==> config.mk <==
export PLATFORM = ihp-sg13g2
export DESIGN_NAME = mem_arbiter_flat
export DESIGN_NICKNAME = d
export VERILOG_FILES = /design/src/rtl/mem_arbiter_if.sv /design/src/rtl/mem_arbiter.sv /design/src/flat_wrapper.sv
export SDC_FILE = /design/constraint.sdc
export NUM_CORES = 1
export LEC_CHECK = 0
export BUFFER_PORTS_ARGS = -buffer_cell sg13g2_buf_1
export CAP_MARGIN = 20
export CORE_MARGIN = 20
export CORE_UTILIZATION = 26
export DETAILED_ROUTE_END_ITERATION = 8
export GPL_ROUTABILITY_DRIVEN = 0
export GPL_TIMING_DRIVEN = 0
export PLACE_DENSITY_LB_ADDON = 0.2
export SLEW_MARGIN = 5
export SYNTH_ARGS = -nofsm -noshare
export SYNTH_HDL_FRONTEND = slang
export SYNTH_SLANG_ARGS = --single-unit
==> constraint.sdc <==
create_clock -name clk -period 1.2 [get_ports clk]
set_clock_uncertainty 0.15 [all_clocks]
set_input_delay 0.06 -clock clk [delete_from_list [all_inputs] [get_ports clk]]
set_output_delay 0.06 -clock clk [all_outputs]
set_load 0.02 [all_outputs]
==> src/rtl/mem_arbiter_if.sv <==
// Bundle between the core's fetch/data ports, the arbiter and the single-port RAM.
// slave = arbiter side; master = core + RAM side.
interface mem_arbiter_if #(
  parameter int ADDR_W = 32,
  parameter int DATA_W = 32
);
  logic              if_req;
  logic [ADDR_W-1:0] if_addr;
  logic              if_gnt;
  logic [DATA_W-1:0] if_rdata;
  logic              if_rvalid;

  logic              d_ren;
  logic [3:0]        d_wen;
  logic [ADDR_W-1:0] d_addr;
  logic [DATA_W-1:0] d_wdata;
  logic              d_gnt;
  logic [DATA_W-1:0] d_rdata;
  logic              d_rvalid;

  logic              ram_en;
  logic [3:0]        ram_we;
  logic [ADDR_W-1:0] ram_addr;
  logic [DATA_W-1:0] ram_wdata;
  logic [DATA_W-1:0] ram_rdata;

  modport slave (
    input  if_req, if_addr, d_ren, d_wen, d_addr, d_wdata, ram_rdata,
    output if_gnt, if_rdata, if_rvalid, d_gnt, d_rdata, d_rvalid,
           ram_en, ram_we, ram_addr, ram_wdata
  );

  modport master (
    output if_req, if_addr, d_ren, d_wen, d_addr, d_wdata, ram_rdata,
    input  if_gnt, if_rdata, if_rvalid, d_gnt, d_rdata, d_rvalid,
           ram_en, ram_we, ram_addr, ram_wdata
  );
endinterface

==> src/rtl/mem_arbiter.sv <==
// Single-port RAM arbiter between instruction fetch and data access, one grant per cycle.
// Optional fetch starvation guard compiled in with `define ARB_STARVE_GUARD_EN.
//
// read tag | meaning
// ---------+---------------------------------------------
// TAG_NONE | no read outstanding, both rvalid low
// TAG_IF   | fetch read issued last cycle, if_rvalid now
// TAG_D    | load read issued last cycle, d_rvalid now
module mem_arbiter #(
  parameter int ADDR_W       = 32,
  parameter int DATA_W       = 32,
  parameter int STARVE_LIMIT = 3
) (
  input  logic            clk,
  input  logic            rst,
  mem_arbiter_if.slave    bus,
  output logic            hold_o
);

  typedef enum logic [1:0] {
    TAG_NONE = 2'd0,
    TAG_IF   = 2'd1,
    TAG_D    = 2'd2
  } tag_e;

  tag_e tag_q, tag_d;
  logic d_store, d_pend;
  logic if_win, d_win;
  logic force_if;

  always_comb begin
    d_store = |bus.d_wen;
    d_pend  = d_store | bus.d_ren;
    if_win  = 1'b0;
    d_win   = 1'b0;
    if (!rst) begin
      if (force_if)        if_win = 1'b1;
      else if (d_pend)     d_win  = 1'b1;
      else if (bus.if_req) if_win = 1'b1;
    end
  end

`ifdef ARB_STARVE_GUARD_EN
  localparam int CNT_W = $clog2(STARVE_LIMIT + 1);
  logic [CNT_W-1:0] starve_q, starve_d;

  assign force_if = bus.if_req && (starve_q == CNT_W'(STARVE_LIMIT));

  always_comb begin
    starve_d = starve_q;
    if (!bus.if_req || if_win)
      starve_d = '0;
    else if (starve_q != CNT_W'(STARVE_LIMIT))
      starve_d = starve_q + CNT_W'(1);
  end

  always_ff @(posedge clk) begin
    if (rst) starve_q <= '0;
    else     starve_q <= starve_d;
  end
`else
  assign force_if = 1'b0;
`endif

  assign bus.if_gnt    = if_win;
  assign bus.d_gnt     = d_win;
  assign bus.ram_en    = if_win | d_win;
  assign bus.ram_we    = d_win ? bus.d_wen : 4'b0000;
  assign bus.ram_addr  = d_win ? bus.d_addr : bus.if_addr;
  assign bus.ram_wdata = d_win ? bus.d_wdata : '0;

  assign hold_o = ~rst & ((bus.if_req & ~if_win) | (d_pend & ~d_win));

  // A combined load+store request is a store: it gets no read tag.
  always_comb begin
    tag_d = TAG_NONE;
    if (d_win && !d_store) tag_d = TAG_D;
    else if (if_win)       tag_d = TAG_IF;
  end

  always_ff @(posedge clk) begin
    if (rst) tag_q <= TAG_NONE;
    else     tag_q <= tag_d;
  end

  assign bus.if_rvalid = (tag_q == TAG_IF);
  assign bus.d_rvalid  = (tag_q == TAG_D);
  assign bus.if_rdata  = bus.if_rvalid ? bus.ram_rdata : '0;
  assign bus.d_rdata   = bus.d_rvalid  ? bus.ram_rdata : '0;

endmodule

==> src/flat_wrapper.sv <==
// flat-port wrapper written by rule: the top's interface ports become plain ports
module mem_arbiter_flat 
#(
  parameter int ADDR_W       = 32,
  parameter int DATA_W       = 32,
  parameter int STARVE_LIMIT = 3
)
  (clk, rst, hold_o, bus_if_req, bus_if_addr, bus_d_ren, bus_d_wen, bus_d_addr, bus_d_wdata, bus_ram_rdata, bus_if_gnt, bus_if_rdata, bus_if_rvalid, bus_d_gnt, bus_d_rdata, bus_d_rvalid, bus_ram_en, bus_ram_we, bus_ram_addr, bus_ram_wdata);
  mem_arbiter_if #(.ADDR_W(ADDR_W), .DATA_W(DATA_W)) bus_i ();
  input  logic clk;
  input  logic rst;
  output logic hold_o;
  input wire logic [$bits(bus_i.if_req)-1:0] bus_if_req;
  input wire logic [$bits(bus_i.if_addr)-1:0] bus_if_addr;
  input wire logic [$bits(bus_i.d_ren)-1:0] bus_d_ren;
  input wire logic [$bits(bus_i.d_wen)-1:0] bus_d_wen;
  input wire logic [$bits(bus_i.d_addr)-1:0] bus_d_addr;
  input wire logic [$bits(bus_i.d_wdata)-1:0] bus_d_wdata;
  input wire logic [$bits(bus_i.ram_rdata)-1:0] bus_ram_rdata;
  output wire logic [$bits(bus_i.if_gnt)-1:0] bus_if_gnt;
  output wire logic [$bits(bus_i.if_rdata)-1:0] bus_if_rdata;
  output wire logic [$bits(bus_i.if_rvalid)-1:0] bus_if_rvalid;
  output wire logic [$bits(bus_i.d_gnt)-1:0] bus_d_gnt;
  output wire logic [$bits(bus_i.d_rdata)-1:0] bus_d_rdata;
  output wire logic [$bits(bus_i.d_rvalid)-1:0] bus_d_rvalid;
  output wire logic [$bits(bus_i.ram_en)-1:0] bus_ram_en;
  output wire logic [$bits(bus_i.ram_we)-1:0] bus_ram_we;
  output wire logic [$bits(bus_i.ram_addr)-1:0] bus_ram_addr;
  output wire logic [$bits(bus_i.ram_wdata)-1:0] bus_ram_wdata;
  assign bus_i.if_req = bus_if_req;
  assign bus_i.if_addr = bus_if_addr;
  assign bus_i.d_ren = bus_d_ren;
  assign bus_i.d_wen = bus_d_wen;
  assign bus_i.d_addr = bus_d_addr;
  assign bus_i.d_wdata = bus_d_wdata;
  assign bus_i.ram_rdata = bus_ram_rdata;
  assign bus_if_gnt = bus_i.if_gnt;
  assign bus_if_rdata = bus_i.if_rdata;
  assign bus_if_rvalid = bus_i.if_rvalid;
  assign bus_d_gnt = bus_i.d_gnt;
  assign bus_d_rdata = bus_i.d_rdata;
  assign bus_d_rvalid = bus_i.d_rvalid;
  assign bus_ram_en = bus_i.ram_en;
  assign bus_ram_we = bus_i.ram_we;
  assign bus_ram_addr = bus_i.ram_addr;
  assign bus_ram_wdata = bus_i.ram_wdata;
  mem_arbiter #(.ADDR_W(ADDR_W), .DATA_W(DATA_W), .STARVE_LIMIT(STARVE_LIMIT)) u_core (.clk(clk), .rst(rst), .bus(bus_i), .hold_o(hold_o));
endmodule
Yosys cells after proc, flatten, opt, wreduce, memory -nomap -nowiden
Cells that the tools add are included.
Widths: inputs -> output; s select.
{"block": "op_classes", "n_eq_ne": 2, "n_mux": 12, "bitwise": 9, "reduce_logical": 4}
{"op": "$mux 32", "n": 4}
{"op": "$mux 1", "n": 6}
{"op": "$mux 4", "n": 1}
{"op": "$reduce_or 4->1", "n": 1}
{"op": "$and 1x1->1", "n": 3}
{"op": "$not 1->1", "n": 3}
{"op": "$or 1x1->1", "n": 3}
{"op": "$eq 2x1->1 const B", "n": 1}
{"op": "$eq 2x2->1 const B", "n": 1}
{"op": "$mux 2", "n": 1}
{"op": "$reduce_or 2->1", "n": 1}
{"op": "$logic_and 1x1->1", "n": 1}
{"op": "$logic_not 1->1", "n": 1}
{"block": "totals", "ff_bits": 2, "input_bits": 136, "out_inout_bits": 138, "wordCells": 29}

Depth between registers and ports, before layout
Gate-level depths: netlist of the first run.
{"block": "logic_depth", "depth_word": 8, "mapped_depth": 5}

Worst setup path before layout of the first run
No wires, ideal clock.
{"block": "synth_path", "path_type": "input-to-output", "from": "in bus_d_wen[1]", "to": "out bus_ram_wdata[22]", "t_arrival_ns": 0.724, "required_ns": 0.990, "path_slack_ns": 0.266, "cell_stages": 5, "path_cell_list": "nor4_2 a21oi_2 buf_4 buf_4 and2_1"}
{"block": "synth_via", "elab_chain_len": 5}
{"element": "start, declared", "line_no": "flat_wrapper.sv:16", "text": "input wire logic [$bits(bus_i.d_wen)-1:0] bus_d_wen;"}
{"element": "$reduce_or 4->1", "line_no": "mem_arbiter.sv:32", "text": "d_store = |bus.d_wen;"}
{"element": "$or 1x1->1", "line_no": "mem_arbiter.sv:33", "text": "d_pend = d_store | bus.d_ren;"}
{"element": "$mux 1", "line_no": "mem_arbiter.sv:38", "text": "else if (d_pend) d_win = 1'b1;"}
{"element": "$mux 1", "line_no": "mem_arbiter.sv:36", "text": "if (!rst) begin"}
{"element": "net bus_d_gnt", "line_no": "flat_wrapper.sv:23", "text": "output wire logic [$bits(bus_i.d_gnt)-1:0] bus_d_gnt;"}
{"element": "$mux 32", "line_no": "mem_arbiter.sv:70", "text": "assign bus.ram_wdata = d_win ? bus.d_wdata : '0;"}
{"element": "end, declared", "line_no": "flat_wrapper.sv:29", "text": "output wire logic [$bits(bus_i.ram_wdata)-1:0] bus_ram_wdata;"}
The timed path passes the listed nets, and every way through them passes these cells.

Final worst setup path of the first run
{"block": "layout_path", "from": "in bus_d_wen[0]", "to": "out bus_ram_wdata[17]"}
{"block": "layout_via", "elab_chain_len": 5}
{"element": "$reduce_or 4->1", "line_no": "mem_arbiter.sv:32"}
{"element": "$or 1x1->1", "line_no": "mem_arbiter.sv:33"}
{"element": "$mux 1", "line_no": "mem_arbiter.sv:38"}
{"element": "$mux 1", "line_no": "mem_arbiter.sv:36"}
{"element": "$mux 32", "line_no": "mem_arbiter.sv:70"}
Every way passes these cells.

==> summary.md, run 1 <==
| Metric | Value |
|---|---|
| Status | `completed` |
| Power Density | `between 150 and 200 nW/um^2` |
| Vias in the first global route | `2067` |
| Hold crit path type | `in2reg` |
| Slowest cell on crit path | `nor4_2` |
| Crit path max fanout | `8` |
| Cell area after layout | `around 4500 sq um` |
| Ratio of cells with drive above 1 in the final layout | `25.27%` |
| Number of clock sinks | `2` |
| Hold Crit Start | `bus_d_wen[2]` |
| Worst path required time | `990 ps` |
| CP Launch Type | `primary input` |
| WP data arrival | `950 ps` |
| Residual DRC count | `0` |
| Area of placed instances | `about 4000 sq um` |
| Initial Util | `around 28%` |
| Worst-path cell chain | `buf_1 > nor4_2 > a21oi_2 > buf_4 > buf_8 > buf_4 > buf_4 > and2_1 > buf_2` |
| Final Slew Violations | `0` |
| Xor-xnor portion of the synthesized cell area | `0%` |
| Largest register FFs | `2` |
| Remaining Overflow, GRT | `0` |
| Max Clock Freq | `863.7 MHz` |
| Via Count | `just over 2000` |
| Clock Path Buffers | `2` |
| Final Critical Period | `around 1200 ps` |
| Avg Inst Size Synth | `11.51 sq um` |
| DR vias/cell | `between 4 and 5` |
| # port buffers | `around 270` |
| CP peak stage delay | `approximately 170 ps` |
| Synth cell types | `13` |
| Max Cap Viol | `0` |
| Register area share after synthesis | `roughly 5.2%` |
| Actual slew at the worst max-slew pin | `167.4 ps` |
| Max VDD drop | `between 2 and 2.5 mV` |
| Routed Antenna Nets | `0` |
| Hold path depth | `5` |
| First-pass GRT wire length | `roughly 17 mm` |
| Rel. slew slack | `around 93%` |
| Die X | `125.2 microns` |
| Biggest regs | `u_core.tag_q (2)` |
| Post-layout util | `between 60% and 70%` |
| Largest net degree at the start of global routing | `9` |
| Syn-to-layout area delta | `137.4%` |
| Tap cells | `0` |
| Rows | `21` |
| Root buffer cell | `buf_4` |
| Post-place setup slack | `-260.2 ps` |
| Simple-Gate Fraction of Synth Area | `a little over half` |
| Core footprint | `slightly below 7000 sq um` |
| Cell taking the most area after synthesis | `and2_1` |
| Top-area cell type share of the netlist area | `between 40% and 50%` |
| Initial antenna violation count | `0` |
| Hold Crit Endpoint | `u_core.tag_q[1]$_SDFF_PP0_` |
| Ports | `274` |
| Drt total wl | `between 10 and 15 mm` |
| Routed len/inst | `28.51 microns` |
| Worst Path Buf+Inv | `6` |
| CP endpoint kind | `primary output` |
| Leak | `between 150 and 200 nW` |
| Hold slack | `~140 ps` |
| CP Class | `in2out` |
| Ant. Diodes | `0` |
| TritonRoute pass-1 iters | `4` |
| Number of buffers created by CTS | `3` |
| Synthesis warning total | `1` |
| #FFs+latches synth | `2` |
| Synth area leaders | `and2_1 (47%), mux2_1 (31%), buf_4 (5.4%)` |
| Tcrit/Tclk final | `96.49%` |
| H-Tree Depth | `1` |
| Mapped cell area | `approximately 1900 sq um` |
| CP delay by family, top | `buffers and inverters` |
| NumNets Final | `597` |
| Die ar. | `around 16000 sq um` |
| Main combinational cell family by area after synthesis | `simple AND/OR/NAND/NOR gates` |
| Pins over their fanout limit | `0` |
| Clock slew at reported path FFs | `approximately 20 ps` |
| Syn Inst Count | `between 150 and 200` |
| Compound-Gate Fraction of Synth Area | `0.7692%` |
| Mux contribution to synthesized area | `around 31%` |
| Die height | `roughly 130 microns` |
| Largest reg by FF count | `u_core.tag_q` |
| Final Hold Fails | `0` |
| Worst Slack Setup Final | `roughly 42 ps` |
| CTS tree | `built` |
| DRT iter0 DRCs | `85` |
| Most common cell on crit path | `buf_4` |
| GRT Util Overall | `approximately a tenth` |
| Final setup violation count | `0` |
| Post-DP HPWL | `about 12 mm` |
layout by cell type, fill, tap and decap left out, drive strengths merged:
| master | instances |
|---|---|
| a21oi | 1 |
| and2 | 98 |
| buf | 308 |
| dfrbpq | 2 |
| dlygate4sd3 | 2 |
| inv | 2 |
| mux2 | 32 |
| nand2 | 1 |
| nand3 | 1 |
| nor2b | 7 |
| nor3 | 2 |
| nor4 | 1 |
| tiehi | 2 |
metal layers:
layer	vias to the layer above	GRT usage, %	wire length [microns]
Metal5	-	0	0
Metal4	0	0	215
Metal3	32	18.62	6647
Metal2	934	23.94	6223
Metal1	1108	-	-
cell type report:
type                            instances  area, sq um
Multi-Input combinational cell        143         1617
Tie cell                                2        14.52
Clock buffer                            3        43.55
Timing Repair Buffer                  291         2515
Buffer                                 16        181.4
Sequential cell                         2        97.98
Inverter                                2        10.89
Fill cell                             368         2264
synthesized netlist by cell type:
master,count
inv_1,2
dfrbpq_1,2
mux2_1,32
nor2b_1,7
nand2_1,1
a21oi_2,1
tiehi,1
and2_1,98
nor4_2,1
nor3_1,2
buf_1,9
buf_4,7
nand3_1,1
power by group:
part           total [mW]  internal, mW  switching [mW]
clock               0.116        0.0903          0.0256
combinational       0.522         0.262           0.259
sequential         0.0915        0.0913        0.000163
total               0.729         0.444           0.285
worst max-delay path by stage:
stage,cells past startpoint,start,slack (ps),endpoint
3_5_place_dp,9,bus_d_wen[0],-260,bus_ram_wdata[20]
2_1_floorplan,5,bus_d_wen[1],270,bus_ram_wdata[22]
4_1_cts,9,bus_d_wen[3],0.06,bus_ram_wdata[30]
6_report,9,bus_d_wen[0],40,bus_ram_wdata[17]
3_3_place_gp,7,bus_d_wen[1],60,bus_ram_wdata[21]
5_1_grt,6,u_core.tag_q[0]$_SDFF_PP0_,-10,bus_if_rdata[28]
cells by family (layout without fill, tap and decap cells):
group,after synthesis,count (layout)
multiplexers,32,32
buffers and inverters,18,312
other,1,2
flip-flops,2,2
AND/OR/NAND/NOR,110,110
AO/OA/AOI/OAI,1,1
through the flow:
stage | TNS, ps | power, mW | instances
after global routing | -103.0 | 0.7694 | 459
after global placement | 0 | 0.5437 | 437
after detailed placement | -6910 | 0.5549 | 450
after CTS | 0 | 0.6907 | 457
final | 0 | 0.7291 | 459
after floorplan | 0 | 0.3356 | 165
what timing repair did:
item	4_1_cts	5_1_grt
hold buffers	2	0
resized for setup	32	96
endpoints found under the setup margin	106	87
pin swaps	2	5
setup buffers	2	2
endpoints found under the hold margin	1	0
Note: power is estimated with default switching activity, not from simulation.
==> inputs of run 2 (changes only) <==
- ABC_AREA: unset -> 1
- CORE_UTILIZATION: 26 -> 29
- MAX_ROUTING_LAYER: unset -> Metal4
==> run 2 against run 1 <==
Utilization up 2.4 points. Synthesized area up 17%. Global-route usage up 3.7 points. Sequential power about the same. First-iteration DRC count up 20%. Total power up 8.9%. Clock-buffer cell count unchanged. Cell count up 25%. Final area up 11%. Non-clock buffer count up 13.
==> summary.md, run 2 <==
| Metric | Value |
|---|---|
| DP Cell Count | `565` |
| CTS tree | `built` |
| Power Density | `between 150 and 200 nW/um^2` |
| Register area share after synthesis | `4.441%` |
| Largest reg by FF count | `u_core.tag_q` |
| Commonest non-fill, non-tap cell in the layout | `buf_1` |
| Crit path from | `bus_d_wen[2]` |
| Synth area leaders | `nor2_1 (22%), nand2_1 (22%), nor2b_1 (15%)` |
| CP peak stage delay | `around 140 ps` |
| Synth top cells by count | `nor2_1 (67), nand2_1 (66), inv_1 (40), nor2b_1 (36), nand3_1 (33)` |
| Most common cell on crit path | `buf_16` |
| Remaining Overflow, GRT | `0` |
| Final Hold Fails | `0` |
| GRT Util Overall | `between 10% and 20%` |
| Ratio of cells with drive above 1 in the final layout | `between 10 and 15%` |
| Die height | `around 130 microns` |
| Vias in the first global route | `around 2400` |
| Worst path required time | `990 ps` |
| Hold Crit Start | `bus_d_wdata[21]` |
| Area of placed instances | `between 4000 and 5000 sq um` |
| Worst-path cell chain | `buf_16 > nor2_2 > nand3_1 > buf_8 > nand2_2 > buf_8 > buf_16 > buf_16 > buf_16 > nor2b_2 > buf_8` |
| Routed len/inst | `roughly 23 microns` |
| Initial Util | `between 30% and 40%` |
| Mux contribution to synthesized area | `0%` |
| Main flop type after synthesis | `dfrbpq_1` |
| Final Slew Violations | `0` |
| Mapped cell area | `approximately 2200 sq um` |
| Cell area after layout | `~5000 sq um` |
| Final Critical Period | `approximately 1200 ps` |
| Ports | `between 200 and 300` |
| WP data arrival | `~950 ps` |
| Core footprint | `about 7200 sq um` |
| Setup repair after global routing missed its margin | `true` |
| Ant. Diodes | `0` |
| Final setup violation count | `0` |
| TritonRoute pass-1 iters | `4` |
| Worst Slack Setup Final | `about 44 ps` |
| NumNets Final | `~710` |
| Via Count | `~2500` |
| Actual slew at the worst max-slew pin | `between 150 and 200 ps` |
| Die X | `around 130 microns` |
| Post-DP HPWL | `~12 mm` |
| Syn Inst Count | `approximately 270` |
| CP endpoint kind | `primary output` |
| Max VDD drop | `1.532 mV` |
| Most frequent cells in the layout | `buf_1 (248), nand2_1 (65), nor2_1 (65)` |
| Number of clock sinks | `2` |
| Residual DRC count | `0` |
| Clock Path Buffers | `2` |
| Filler Cells Inserted | `between 400 and 500` |
| Area of the multi-input gates | `~1700 sq um` |
| CP delay by family, top | `buffers and inverters` |
| Xor-xnor portion of the synthesized cell area | `0%` |
| Max Clock Freq | `865.0 MHz` |
| Crit path max fanout | `8` |
| Syn-to-layout area delta | `125.3%` |
| Synthesis warning total | `1` |
| Post-place setup slack | `-378.9 ps` |
| DR vias/cell | `between 4 and 5` |
| CP Launch Type | `primary input` |
| Main combinational cell family by area after synthesis | `simple AND/OR/NAND/NOR gates` |
| DRT iter0 DRCs | `between 100 and 150` |
| Rel. slew slack | `around 93%` |
| Root buffer cell | `buf_4` |
| Leak | `172.0 nW` |
| Initial antenna violation count | `0` |
| Count leader, synth | `nor2_1` |
| Rows | `22` |
| Simple-Gate Fraction of Synth Area | `between 70% and 80%` |
| Max Cap Viol | `0` |
| CP Class | `in2out` |
| Status | `completed` |
| Tap cells | `0` |
| Worst Path Buf+Inv | `7` |
| Pins over their fanout limit | `0` |
| # port buffers | `between 200 and 300` |
| Number of buffers created by CTS | `3` |
| Post-Layout Cell Count | `~580` |
| First-pass GRT wire length | `roughly 18 mm` |
| H-Tree Depth | `1` |
| Routed Antenna Nets | `0` |
| Synth cell types | `15` |
| Drt total wl | `around 13 mm` |
| Compound-Gate Fraction of Synth Area | `less than 1%` |
| Die ar. | `16190 sq um` |
| Biggest regs | `u_core.tag_q (2)` |
| Cell taking the most area after synthesis | `nor2_1` |
| Hold crit path type | `in2out` |
| Largest net degree at the start of global routing | `9` |
| Slowest cell on crit path | `nand3_1` |
| Register area | `97.98 sq um` |
| Tcrit/Tclk final | `a little over nine tenths` |
| Avg Inst Size Synth | `approximately 8.1 sq um` |
| Largest register FFs | `2` |
| #FFs+latches synth | `2` |
| Top-area cell type share of the netlist area | `22.04%` |
## run 2: cell count changes in the layout (fill, tap and decap cells not counted), moves of 5 or more
cell / previous run / this run
nand3_1: 1 / 33
buf_8: 10 / 19
nor2b_1: 7 / 31
inv_1: 2 / 38
nand2_1: 0 / 65
nor2b_2: 0 / 5
and2_1: 97 / 0
buf_1: 197 / 248
nor2_1: 0 / 65
mux2_1: 32 / 0
buf_4: 23 / 5
buf_2: 78 / 43
## run 2: tightest hold or removal path: stages
cell and delay (ps):
buf_1 50, nor2b_1 60, buf_2 90
## run 2: report_power, final
part | total, mW | switching [mW] | internal (mW)
combinational | 0.590 | 0.297 | 0.293
sequential | 0.0916 | 0.000272 | 0.0914
clock | 0.112 | 0.0220 | 0.0902
total | 0.794 | 0.320 | 0.474
## run 2: cells by family after synthesis
logic type             Yosys count
AND/OR/NAND/NOR                207
buffers and inverters           61
flip-flops                       2
AO/OA/AOI/OAI                    1
other                            1
## run 2: path summary, 6_finish.rpt
path	end	slack, ps	depth (start not counted)
hold / removal	bus_ram_wdata[21]	180	3
setup / recovery	bus_ram_wdata[27]	40	11
## run 2: area by class of cell
class	instances	area share, %
Buffer	20	5.219
Timing Repair Buffer	300	53.39
Inverter	40	4.453
Clock buffer	3	0.8759
Tie cell	2	0.2920
Sequential cell	2	1.971
Multi-Input combinational cell	208	33.80
## run 2: layer usage
metal | wire length [microns] | track usage [%] | vias up | part of all wire [%]
Metal1 | - | - | 1404 | -
Metal2 | 7036 | 25.22 | 1024 | 52
Metal3 | 6225 | 16.70 | 40 | 46
Metal4 | 233 | 0 | 0 | 1.7
Metal5 | 0 | - | - | 0
## run 2: timing repair
action,4_1_cts,5_1_grt
setup buffers,1,3
hold endpoints to repair,2,0
endpoints found under the setup margin,64,95
hold buffers,4,0
gates resized for setup,24,77
pin swaps,0,3
## run 2: stage by stage
step,util (%),total power [mW],hold WS (ps),TNS (ps)
6_report,68.81,0.7941,176.8,0
5_1_grt,68.81,0.8455,183.2,-145.3
4_1_cts,62.66,0.7180,180.2,0
3_5_place_dp,59.97,0.5814,90.95,-9117
3_3_place_gp,57.96,0.5610,86.18,0
2_1_floorplan,-,0.3549,20.70,0
==> inputs of run 3 (changes only) <==
- SETUP_SLACK_MARGIN: unset -> 0.2
==> run 3 against run 2 <==
The run now fails in global routing (5_1_grt). Synthesized cell count unchanged. Synthesized area unchanged.
==> summary.md, run 3 <==
| Metric | Value |
|---|---|
| Register area share after synthesis | `under 10%` |
| Synth top cells by count | `nor2_1 (67), nand2_1 (66), inv_1 (40), nor2b_1 (36), nand3_1 (33)` |
| Status | `aborted with a tool error` |
| Rows | `22` |
| Post-place setup slack | `-378.9 ps` |
| Avg Inst Size Synth | `8.111 sq um` |
| Clock Path Buffers | `2` |
| Root buffer cell | `buf_4` |
| Largest net degree at the start of global routing | `9` |
| #FFs+latches synth | `2` |
| Post-DP HPWL | `between 10 and 15 mm` |
| Cell taking the most area after synthesis | `nor2_1` |
| Die X | `127.2 microns` |
| # port buffers | `around 270` |
| Mapped cell area | `2206 sq um` |
| H-Tree Depth | `1` |
| Synth cell types | `15` |
| Synth area leaders | `nor2_1 (22%), nand2_1 (22%), nor2b_1 (15%)` |
| Count leader, synth | `nor2_1` |
| DP Cell Count | `between 500 and 600` |
| Die height | `between 100 and 150 microns` |
| Exit stage | `global routing (5_1_grt)` |
| Number of clock sinks | `2` |
| Top-area cell type share of the netlist area | `22.04%` |
| Synthesis warning total | `1` |
| GR repair worst EP | `u_core.tag_q[1]$_SDFF_PP0_/D` |
| Syn Inst Count | `~270` |
| Worst ep type | `register input` |
| Error | `[ERROR DPL-0038] Utilization greater than 100%, impossible to legalize` |
| Ports | `about 270` |
| Main flop type after synthesis | `dfrbpq_1` |
| Number of buffers created by CTS | `3` |
| Initial Util | `a little under a third` |
[run 3: logic make-up after synthesis]
logic type,synth area share (%)
and+or+nand+nor,74.42
buffers and inverters,20.39
other,0.3289
AOI/OAI and AO/OA,0.4112
DFF,4.441
[run 3: metrics by stage]
step | cell area (sq um) | utilization (%)
floorplan | 2214 | -
global placement | 4188 | 57.96
detailed placement | 4333 | 59.97
CTS | 6060 | 83.88
[run 3: timing repair]
item                       4_1_cts
setup endpoints to repair      129
hold buffers                     2
resized for setup              296
pin swaps                       13
hold endpoints to repair         1
setup buffers                   36
==> inputs of run 4 (changes only) <==
- CORE_AREA: unset -> 20 20 111 114
- CORE_MARGIN: 20 -> unset
- CORE_UTILIZATION: 29 -> unset
- DIE_AREA: unset -> 0 0 131 134
- MAX_ROUTING_LAYER: Metal4 -> unset
- PLACE_DENSITY_LB_ADDON: 0.2 -> 0.15
- SETUP_SLACK_MARGIN: 0.2 -> unset
==> run 4 against run 3 <==
The flow now finishes without violations.
==> summary.md, run 4 (synthesized netlist as in run 2, its figures left out) <==
| Metric | Value |
|---|---|
| Final Critical Period | `1136 ps` |
| Gate power share | `about three quarters` |
| # port buffers | `272` |
| TritonRoute pass-1 iters | `4` |
| Most common cell on crit path | `buf_16` |
| Initial antenna violation count | `0` |
| CP Class | `in2out` |
| Rows | `24` |
| Hold crit path type | `in2out` |
| Worst Path Buf+Inv | `7` |
| Setup repair after global routing missed its margin | `true` |
| Max Cap Viol | `0` |
| Largest reg by FF count | `u_core.tag_q` |
| Crit path max fanout | `8` |
| First-pass GRT wire length | `about 18 mm` |
| Sw Share | `slightly above 40%` |
| Tcrit/Tclk final | `a little over nine tenths` |
| Max VDD drop | `2.656 mV` |
| CP endpoint kind | `primary output` |
| Via Count | `2488` |
| Core footprint | `around 8200 sq um` |
| Psw | `about 0.32 mW` |
| DRT iter0 DRCs | `128` |
| WP data arrival | `just over 900 ps` |
| DR vias/cell | `4.350` |
| Post-DP HPWL | `11.96 mm` |
| CP delay by family, top | `buffers and inverters` |
| Worst-path cell chain | `buf_2 > nor2_2 > nand3_1 > buf_8 > nand2_2 > buf_8 > buf_16 > buf_16 > buf_16 > nor2b_1 > buf_2` |
| Final setup violation count | `0` |
| Final Hold Fails | `0` |
| Most frequent cells in the layout | `buf_1 (232), nand2_1 (65), nor2_1 (65)` |
| Rel. slew slack | `94.07%` |
| Slowest cell on crit path | `nand3_1` |
| Drt total wl | `between 10 and 15 mm` |
| Actual slew at the worst max-slew pin | `around 150 ps` |
| Remaining Overflow, GRT | `0` |
| Die height | `approximately 130 microns` |
| Power Density | `~160 nW/um^2` |
| Post-layout util | `between 50% and 60%` |
| Leak | `approximately 240 nW` |
| Routed Antenna Nets | `0` |
| Number of buffers created by CTS | `3` |
| Setup tns final | `0 ps` |
| H-Tree Depth | `1` |
| Clock share of power | `between 10% and 20%` |
| Tap cells | `0` |
| Ports | `274` |
| Root buffer cell | `buf_4` |
| Seq pwr share | `11.8%` |
| Commonest non-fill, non-tap cell in the layout | `buf_1` |
| GRT Util Overall | `a little under a tenth` |
| Largest net degree at the start of global routing | `9` |
| Biggest regs | `u_core.tag_q (2)` |
| Pins over their fanout limit | `0` |
| Ratio of cells with drive above 1 in the final layout | `between 10% and 20%` |
| Ant. Diodes | `0` |
| Residual DRC count | `0` |
| Clock Path Buffers | `2` |
| NumNets Final | `around 700` |
| CP peak stage delay | `approximately 130 ps` |
| Max Clock Freq | `between 800 and 900 MHz` |
| DP Cell Count | `around 570` |
| Post-Layout Cell Count | `572` |
| CTS tree | `built` |
| Internal | `0.4569 mW` |
| Vias in the first global route | `approximately 2400` |
| Die X | `~130 microns` |
| Final Slew Violations | `0` |
| Largest register FFs | `2` |
| Initial Util | `between 20% and 30%` |
| Worst path required time | `slightly below 1000 ps` |
| Routed len/inst | `around 23 microns` |
| Die ar. | `approximately 18000 sq um` |
| Number of clock sinks | `2` |
| Syn-to-layout area delta | `120.8%` |
| Status | `completed` |
| CP Launch Type | `primary input` |
run 4: layer usage:
layer	GRT usage, %	part of all wire, %	wire length, microns
Metal2	23.92	54	7144
Metal3	15.60	45	6049
Metal4	0	0.91	121
Metal5	0	0	0
run 4: metrics by stage:
| step | cell area [sq um] | total power [mW] | setup slack (ps) | hold slack [ps] |
|---|---|---|---|---|
| 3_3_place_gp | 4188 | 0.5626 | 124.9 | 86.90 |
| 5_1_grt | 4872 | 0.8270 | -18.12 | 181.2 |
| 6_report | 4872 | 0.7757 | 63.71 | 175.8 |
| 4_1_cts | 4538 | 0.7210 | 1.380 | 180.7 |
| 3_5_place_dp | 4333 | 0.5790 | -386.2 | 89.58 |
| 2_1_floorplan | 2214 | 0.3549 | 202.3 | 20.70 |
run 4: cell type report:
type	count	area [sq um]
inverters	40	221.4
repair buffers	297	2576
plain buffers	20	244.9
clock buffers	3	43.55
fillers	527	3358
tie cells	2	14.52
multi-input cells	208	1673
flip-flops and latches	2	97.98
run 4: worst paths after layout:
check	startpoint	to	slack, ps	cells after the start
setup / recovery	bus_d_wen[2]	bus_ram_wdata[30]	60	11
hold / removal	bus_d_wdata[8]	bus_ram_wdata[8]	180	3
run 4: what timing repair did:
action | in CTS | in global routing
pin swaps | 0 | 2
resized for setup | 29 | 75
setup buffers | 1 | 0
hold buffers | 4 | 0
endpoints found under the hold margin | 2 | 0
setup endpoints to repair | 69 | 101
run 4: power by group through the flow:
stage / clock, mW / sequential (mW) / combinational, mW
global route: 0.124 / 0.0916 / 0.612
CTS: 0.121 / 0.0915 / 0.509
finish: 0.117 / 0.0916 / 0.568
floorplan: 0 / 0.0921 / 0.263
global placement: 0 / 0.0921 / 0.470
detailed placement: 0 / 0.0921 / 0.487
